<file path="src/rtl/fifo_rd_prefetch.sv">
// Read-side prefetch stage: rempty/rinc pop port to a registered FWFT valid/ready stream.
// Optional FIFO_RD_PARITY_EN adds out_par, even parity carried alongside each word.
module fifo_rd_prefetch #(
  parameter int DSIZE = 8
) (
  input  logic             rclk,
  input  logic             rrst,
  input  logic             rempty,
  input  logic [DSIZE-1:0] rdata,
  output logic             rinc,
  input  logic             rflush,
  output logic             out_valid,
  input  logic             out_ready,
  output logic [DSIZE-1:0] out_data,
`ifdef FIFO_RD_PARITY_EN
  output logic             out_par,
`endif
  output logic [1:0]       buf_cnt
);

  typedef enum logic [1:0] {
    EMPTY = 2'd0,
    ONE   = 2'd1,
    TWO   = 2'd2
  } state_e;

  state_e           state_q, state_d;
  logic [DSIZE-1:0] head_q, head_d;
  logic [DSIZE-1:0] skid_q, skid_d;
  logic             push, pop;

  // pop request depends on registered state only, never on out_ready
  always_comb begin
    push = ~rrst & ~rempty & ~rflush & (state_q != TWO);
    pop  = out_valid & out_ready;
    rinc = push;
  end

  assign out_valid = (state_q != EMPTY);
  assign out_data  = head_q;
  assign buf_cnt   = state_q;

  // next-state and data movement between rdata, skid and head
  always_comb begin
    state_d = state_q;
    head_d  = head_q;
    skid_d  = skid_q;
    if (rflush) begin
      state_d = EMPTY;
    end else begin
      unique case (state_q)
        EMPTY: begin
          if (push) begin
            head_d  = rdata;
            state_d = ONE;
          end
        end
        ONE: begin
          if (push && pop) begin
            head_d = rdata;
          end else if (push) begin
            skid_d  = rdata;
            state_d = TWO;
          end else if (pop) begin
            state_d = EMPTY;
          end
        end
        TWO: begin
          if (pop) begin
            head_d  = skid_q;
            state_d = ONE;
          end
        end
        default: state_d = EMPTY;
      endcase
    end
  end

  // state and data registers
  always_ff @(posedge rclk) begin
    if (rrst) begin
      state_q <= EMPTY;
      head_q  <= '0;
      skid_q  <= '0;
    end else begin
      state_q <= state_d;
      head_q  <= head_d;
      skid_q  <= skid_d;
    end
  end

`ifdef FIFO_RD_PARITY_EN
  logic head_par_q, head_par_d;
  logic skid_par_q, skid_par_d;

  // parity follows the same moves as the data words
  always_comb begin
    head_par_d = head_par_q;
    skid_par_d = skid_par_q;
    if (!rflush) begin
      unique case (state_q)
        EMPTY: if (push) head_par_d = ^rdata;
        ONE: begin
          if (push && pop) head_par_d = ^rdata;
          else if (push)   skid_par_d = ^rdata;
        end
        TWO: if (pop) head_par_d = skid_par_q;
        default: ;
      endcase
    end
  end

  // parity registers
  always_ff @(posedge rclk) begin
    if (rrst) begin
      head_par_q <= 1'b0;
      skid_par_q <= 1'b0;
    end else begin
      head_par_q <= head_par_d;
      skid_par_q <= skid_par_d;
    end
  end

  assign out_par = head_par_q;
`endif

endmodule

</file>
<file path="config.mk">
export PLATFORM = asap7
export DESIGN_NAME = fifo_rd_prefetch
export DESIGN_NICKNAME = d
export VERILOG_FILES = /design/src/rtl/fifo_rd_prefetch.sv
export SDC_FILE = /design/constraint.sdc
export NUM_CORES = 1
export LEC_CHECK = 0
export BUFFER_PORTS_ARGS = -buffer_cell BUFx2_ASAP7_75t_R
export CORE_MARGIN = 0.75
export CORE_UTILIZATION = 58
export CORNER = WC
export DETAILED_ROUTE_END_ITERATION = 8
export GPL_TIMING_DRIVEN = 0
export PLACE_DENSITY = 0.82
export SLEW_MARGIN = 0
export SYNTH_ARGS = -nofsm -noshare
export SYNTH_HDL_FRONTEND = slang
export SYNTH_SLANG_ARGS = --single-unit
</file>
<file path="constraint.sdc">
# times in ps, capacitances in fF
create_clock -name rclk -period 705 [get_ports rclk]
set_clock_uncertainty 10 [all_clocks]
set_input_delay 105.75 -clock rclk [delete_from_list [all_inputs] [get_ports rclk]]
set_output_delay 105.75 -clock rclk [all_outputs]
set_load 10 [all_outputs]
</file>
==> impl_metrics.ini, run 1 <==
[yosys]
ys.flop_type = DFFHQNx1
synth.yosys.warnings = 1
synthDistinctLibCells = 19
synth_area_sq_um = 14.9
ys_seq_elements = 18
synthTopCellsByArea = DFFHQNx1, OA211x2, AO21x1, BUFx6f, INVx1
synthCells = 123
yosysMostFrequentCell = INVx1
synth_nets = 136
synth_top_cell_area_share = 0.353
ys_async_sr_fraction = 0
synth_commonest_cells = INVx1, DFFHQNx1, OA211x2
synth_area_leader_cell = DFFHQNx1
seq_area_frac_synth = 0.353
avgSynthCellArea_sq_um = 0.121

[final_layout]
fin_nets = 165
syn_to_final_growth_pct = 21.1
n_antenna_cell = 0
fillerInstances = 135
fin_cells = 187
drive_gt1_frac = 0.457

[route]
wl_m4_um = 27
drtAntennaViolNets = 0
drt_iter0_markers = 19
routedWlPerCell_um = 1.39
m2_length_um = 100
wirelength_um = 260
dr.pass1.iters = 2
drc = 0
wl_m3_um = 120
via_count = 1130
viasPerCell = 6.04
top_layer = M5

[power]
powerDensity_mw_per_mm2 = 2600
pwr-share-seq = 0.528
vdd_ir_drop_max_mv = 1.26
pwr-share-clk = 0.277
power_uw = 46.8
switching_share = 0.275
internal-power_uw = 33.6
power.switching_uw = 12.9
p_leak_uw = 0.279
p_comb_frac = 0.194

[floorplan]
ios = 25
num_rows = 18
die_w_um = 6.57
start_util = 0.610
fp.dieH_um = 6.57
design.die.area_sq_um = 43.1
core_sq_um = 24.4

[sta]
worst_pin_slew_ps = 110
hold_viol_final = 0
slew_headroom = 0.657
tns_ps = 0
setup_viol = 0
post-route-min-period_ps = 561
max_freq_ghz = 1.78
finalCritPeriodShare = 0.796
drv_slew = 0
rsz0062_at_grt = no

[worst_setup_path]
rr_worst_depth = 7
startpoint_type = register
r2r_slack_ps = 315
crit_path_end_kind = output pin
required_ps = 589
arrival_ps = 445
r2r-start = buf_cnt[1]
r2r_end = skid_q[3]
cp_max_fo = 10
path_class = reg -> out

[cts]
h-tree-depth = 1
holdBufCountCts = 0
cts_sinks = 18
clk_latency_ps = 68
cts_resized = 0
clockBufferDepth = 2
cts_tree = built
post_cts.repair.setup_buffers = 0
cts-buffers-inserted = 3
cts_root_buf = BUFx2
path_clk_slew_ps = 50

[global_route]
grt_pass1_vias = 1126
grt_pass1_wl_um = 443
grt_use_total = 0.0809
grt_max_degree = 11
gr-total-overflow = 0

[placement]
place.port_buffers = 24
hpwlAfterDp_um = 192
gp_congestion = 0.498
dpl.cell_count = 183

[run_status]
outcome = completed

[worst_hold_path]
hold_end = buf_cnt[1]
hp-class = in -> reg
min_delay_path_depth = 3
min_from = out_ready

[flow_run]
maxCapViolCount = 0
-- placed cells by master, fill, tap and decap left out, drive strengths merged, types with 2 or more instances in the layout --
cell type and count:
OA21 2, AO21 16, DFFHQN 18, BUF 45, NAND2 11, OR4 2, AND4 9, AND2 4
OA211 17, INV 22
-- worst max-delay path by stage --
stage	from	to	slack, ps	cells after the start
after floorplan	buf_cnt[1]	rinc	224	4
after global placement	buf_cnt[1]	rinc	234	5
after detailed placement	buf_cnt[1]	rinc	231	5
after CTS	buf_cnt[1]	rinc	145	5
after global routing	buf_cnt[1]	rinc	126	5
final	buf_cnt[1]	rinc	144	5
-- kinds of logic after synthesis --
group,Yosys count,share of synthesized area
and+or+nand+nor,30,0.193
DFF,18,0.353
AOI/OAI and AO/OA,36,0.249
buffers and inverters,39,0.206
-- power by group through the flow --
| stage | Combinational [uW] | Sequential [uW] | Clock (uW) |
|---|---|---|---|
| after floorplan | 6.74 | 25.7 | 0 |
| after global placement | 8.98 | 25.8 | 0 |
| after detailed placement | 9.06 | 25.8 | 0 |
| after CTS | 9.09 | 24.7 | 13.1 |
| after global routing | 9.48 | 24.8 | 13.8 |
| final | 9.09 | 24.7 | 13.0 |
-- final cells by class --
class                   instances  area, sq um  share of cell area
well taps                      36         1.05              0.0583
inverters                      22        0.962              0.0534
plain buffers                  17         2.10               0.117
repair buffers                 24         1.75              0.0971
multi-input cells              66         6.58               0.365
clock buffers                   4        0.335              0.0186
flip-flops and latches         18         5.25               0.291
-- metrics by stage --
stage | util | instance area (sq um) | hold WS, ps | worst slack [ps]
CTS | 0.738 | 18.0 | 64.3 | 145
global placement | 0.725 | 17.7 | 104 | 234
detailed placement | 0.725 | 17.7 | 103 | 231
finish | 0.738 | 18.0 | 65.5 | 144
global route | 0.738 | 18.0 | 62.2 | 126
floorplan | - | 14.9 | 110 | 224
-- metal layers --
metal | vias to the layer above | global-route usage
M1 | 465 | -
M2 | 578 | 0.177
M3 | 70 | 0.158
M4 | 17 | 0.0279
M5 | 0 | 0.0321
M6 | 0 | 0
M7 | - | 0
-- worst max-delay path: stages (launching register included) --
cell and delay, ps:
DFFHQNx1 110, INVx1 38, BUFx3 47, NAND2x1 62
AND4x1 58, BUFx2 60
-- registers in the layout (all words and copies together) (netlist names) --
register,flops
skid_q,8
out_data,8
buf_cnt,2
Power figures use the tool's default switching activity.
==> run 2, diff against run 1 <==
CORE_UTILIZATION = 49   (was 58)
PLACE_DENSITY = 0.74   (was 0.82)
clock period = 470 ps   (was 705 ps; I/O delays follow)
==> impl_metrics.ini, run 2 (synthesis results as in run 1) <==
[run_status]
outcome = completed

[sta]
drv_slew = 0
post-route-min-period_ps = 439
hold_viol_final = 0
worst_pin_slew_ps = 91.8
finalCritPeriodShare = 0.935
max_freq_ghz = 2.28
setup_viol = 0
slew_headroom = 0.713
rsz0062_at_grt = no
tns_ps = 0
layout_setup_ws_ps = 30.8

[cts]
cts_root_buf = BUFx2
clk_latency_ps = 69
h-tree-depth = 1
cts_tree = built
path_clk_slew_ps = 53
cts_sinks = 18
clockBufferDepth = 2
holdBufCountCts = 0
cts-buffers-inserted = 3

[placement]
dpl.cell_count = 187
place_area_sq_um = 17.8
pre_cts_ws_ps = 33.8
place.port_buffers = 24
gp_congestion = 0.467
hpwlAfterDp_um = 188

[route]
drt_iter0_markers = 34
dr.pass1.iters = 2
wirelength_um = 257
routedWlPerCell_um = 1.32
drc = 0
drtAntennaViolNets = 0
via_count = 1105
viasPerCell = 5.70

[worst_hold_path]
min_delay_path_depth = 3
hp-class = in -> reg
min_from = rflush
hold_end = buf_cnt[1]

[final_layout]
final_common_cell = BUFx2
drive_gt1_frac = 0.474
fin_cells = 194
fillerInstances = 167
layout_common_cells = BUFx2, INVx1, DFFHQNx1
fin_nets = 168
n_antenna_cell = 0
design_area_sq_um = 18.4
syn_to_final_growth_pct = 23.8

[global_route]
gr-total-overflow = 0
use_m4 = 0.0221
top_usage_layer = M2
grt_use_m2 = 0.161
grt_max_degree = 11
grt_pass1_wl_um = 434
grt_use_total = 0.0673
grt_util_m3 = 0.126
grt_pass1_vias = 1102

[worst_setup_path]
path_cells = INVx1 -> BUFx3 -> NAND2x2 -> AND4x1 -> BUFx3
r2r-start = buf_cnt[0]
crit_path_end_kind = output pin
cpPeakStageDelay_ps = 89
critPathSlowestCell = DFFHQNx1
startpoint_type = register
cp_num_buf_inv = 3
arrival_ps = 359
r2r_slack_ps = 84
worst-path-stages = 5
cp_max_fo = 10
r2r_end = out_data[2]
crit_family = buffers and inverters
path_class = reg -> out
required_ps = 390
crit_top_cell = BUFx3
rr_worst_depth = 5

[floorplan]
core_sq_um = 29.5
design.die.area_sq_um = 49.2
start_util = 0.505
ios = 25
die_w_um = 7.01
fp.dieH_um = 7.01
num_rows = 20

[power]
vdd_ir_drop_max_mv = 2.72
power_uw = 70.7
p_leak_uw = 0.285
powerDensity_mw_per_mm2 = 3840

[flow_run]
maxCapViolCount = 0
-- run 2: cell count changes in the layout (fill, tap and decap cells not counted), sizes merged --
cell / change
BUF: +3
-- run 2: per-layer routing --
metal,vias to the layer above,wire length [um]
M6,0,0
M5,0,8
M7,-,0
M1,471,-
M4,17,23
M2,562,109
M3,55,115
-- run 2: layout make-up --
type                       instances  area (sq um)  share of cell area
buffer                            17          2.10               0.114
clock buffer                       4         0.335              0.0182
inverter                          22         0.962              0.0522
multi-input combinational         66          6.63               0.360
sequential                        18          5.25               0.285
tap                               40          1.17              0.0633
timing repair buffer              27          1.98               0.108
-- run 2: worst max-delay path by stage --
stage / start / to / slack (ps)
floorplan: buf_cnt[1] / rinc / 24
global placement: buf_cnt[1] / rinc / 35
detailed placement: buf_cnt[1] / rinc / 34
CTS: buf_cnt[1] / rinc / 5
global route: buf_cnt[1] / rinc / 15
finish: buf_cnt[1] / rinc / 31
-- run 2: stage by stage --
stage / hold WS, ps / utilization
finish: 29.7 / 0.626
global route: 27.9 / 0.626
CTS: 27.8 / 0.620
detailed placement: 103 / 0.604
global placement: 103 / 0.604
floorplan: 74.9 / -
-- run 2: what timing repair did --
item,4_1_cts,5_1_grt
gates resized for setup,1,1
setup endpoints to repair,1,1
cloned,0,0
setup buffers,1,2
-- run 2: worst min-delay path, stage by stage --
cell and delay (ps):
BUFx2 24, INVx1 18, AND3x1 25
-- run 2: power by group --
part | switching, uW | internal (uW) | total, uW
combinational | 7.54 | 5.75 | 13.5
sequential | 0.460 | 36.6 | 37.1
clock | 11.9 | 8.15 | 20.1
==> run 3, diff against run 2 <==
CORE_UTILIZATION = 45   (was 49)
PLACE_DENSITY = 0.69   (was 0.74)
RECOVER_POWER = 25   (was default)
==> impl_metrics.ini, run 3 (synthesis results as in run 1) <==
[route]
drtAntennaViolNets = 0
wirelength_um = 247
drt_iter0_markers = 37
drc = 0
wl_m4_um = 19
top_layer = M5
via_count = 1136
dr.pass1.iters = 2
viasPerCell = 5.86
m2_length_um = 108
routedWlPerCell_um = 1.27
wl_m3_um = 108

[power]
powerDensity_mw_per_mm2 = 3630
power_uw = 66.4
vdd_ir_drop_max_mv = 1.99
p_leak_uw = 0.282

[final_layout]
fin_nets = 167
final_common_cell = BUFx2
drive_gt1_frac = 0.467
multi_input_area_sq_um = 6.63
syn_to_final_growth_pct = 22.9
seq_area_sq_um = 5.25
n_antenna_cell = 0
fillerInstances = 187
layout_common_cells = BUFx2, INVx1, DFFHQNx1
final_util = 0.564

[cts]
cts_root_buf = BUFx2
clk_latency_ps = 67
path_clk_slew_ps = 46
cts_tree = built
h-tree-depth = 1
cts-buffers-inserted = 3
clockBufferDepth = 2
cts_sinks = 18

[worst_setup_path]
r2r_slack_ps = 87
crit_path_end_kind = output pin
crit_path_start = buf_cnt[1]
required_ps = 390
endpoint = rinc
rr_worst_depth = 5
arrival_ps = 357
path_class = reg -> out
cp_max_fo = 10
r2r_end = out_data[1]
startpoint_type = register
r2r-start = buf_cnt[0]

[floorplan]
design.die.area_sq_um = 52.6
start_util = 0.459
fp.dieH_um = 7.25
num_rows = 21
ios = 25
core_sq_um = 32.5
die_w_um = 7.25

[sta]
finalCritPeriodShare = 0.930
hold_viol_final = 0
tns_ps = 0
worst_pin_slew_ps = 91.4
rsz0062_at_grt = no
post-route-min-period_ps = 437
slew_headroom = 0.715
setup_viol = 0
drv_slew = 0
max_freq_ghz = 2.29

[flow_run]
maxCapViolCount = 0

[global_route]
grt_pass1_wl_um = 399
grt_max_degree = 11
gr-total-overflow = 0
grt_pass1_vias = 1029
grt_use_total = 0.0621

[worst_hold_path]
hp-class = in -> reg
min_delay_path_depth = 3

[placement]
gp_congestion = 0.461
hpwlAfterDp_um = 189
place.port_buffers = 24

[run_status]
outcome = completed
-- run 3: worst min-delay path by stage --
stage,from,endpoint,slack [ps]
6_report,rflush,buf_cnt[1],34
2_1_floorplan,rflush,buf_cnt[1],75
3_3_place_gp,out_data[7],out_data[7],104
5_1_grt,rflush,buf_cnt[1],27
4_1_cts,rflush,buf_cnt[1],29
3_5_place_dp,out_data[2],out_data[2],104
-- run 3: layer usage --
layer | track usage | up-vias
M1 | - | 468
M4 | 0.0155 | 18
M2 | 0.146 | 588
M5 | 0.0330 | 0
M3 | 0.112 | 62
M6 | 0 | 0
M7 | 0 | -
-- run 3: timing repair --
action	CTS	global route
endpoints found under the setup margin	1	1
setup buffers	1	1
hold endpoints to repair	0	0
gates resized for setup	1	1
pin swaps	0	0
hold buffers	0	0
-- run 3: final cells by class --
cell class | instances | share of cell area
Clock buffer | 3 | 0.0120
Multi-Input combinational cell | 66 | 0.363
Timing Repair Buffer | 26 | 0.104
Buffer | 17 | 0.115
Tap cell | 42 | 0.0669
Sequential cell | 18 | 0.287
Inverter | 22 | 0.0526
-- run 3: worst max-delay path: stages (launching register included) --
cell	delay (ps)
DFFHQNx1	89
INVx1	28
BUFx3	46
NAND2x2	29
AND4x1	50
BUFx3	47
-- run 3: per-stage QoR --
stage               hold WS [ps]  cell area (sq um)  instances  setup slack, ps
detailed placement           104               17.9        189             37.5
global placement             104               17.9        189             36.7
CTS                         28.8               18.2        193             4.55
floorplan                   74.9               14.9        123             24.2
finish                      34.0               18.3        194             33.0
global route                27.3               18.3        194             13.0
-- run 3: power by group --
group	switching (uW)	internal [uW]	total, uW
Clock	10.6	5.17	15.8
Combinational	7.51	5.75	13.5
Sequential	0.456	36.6	37.1
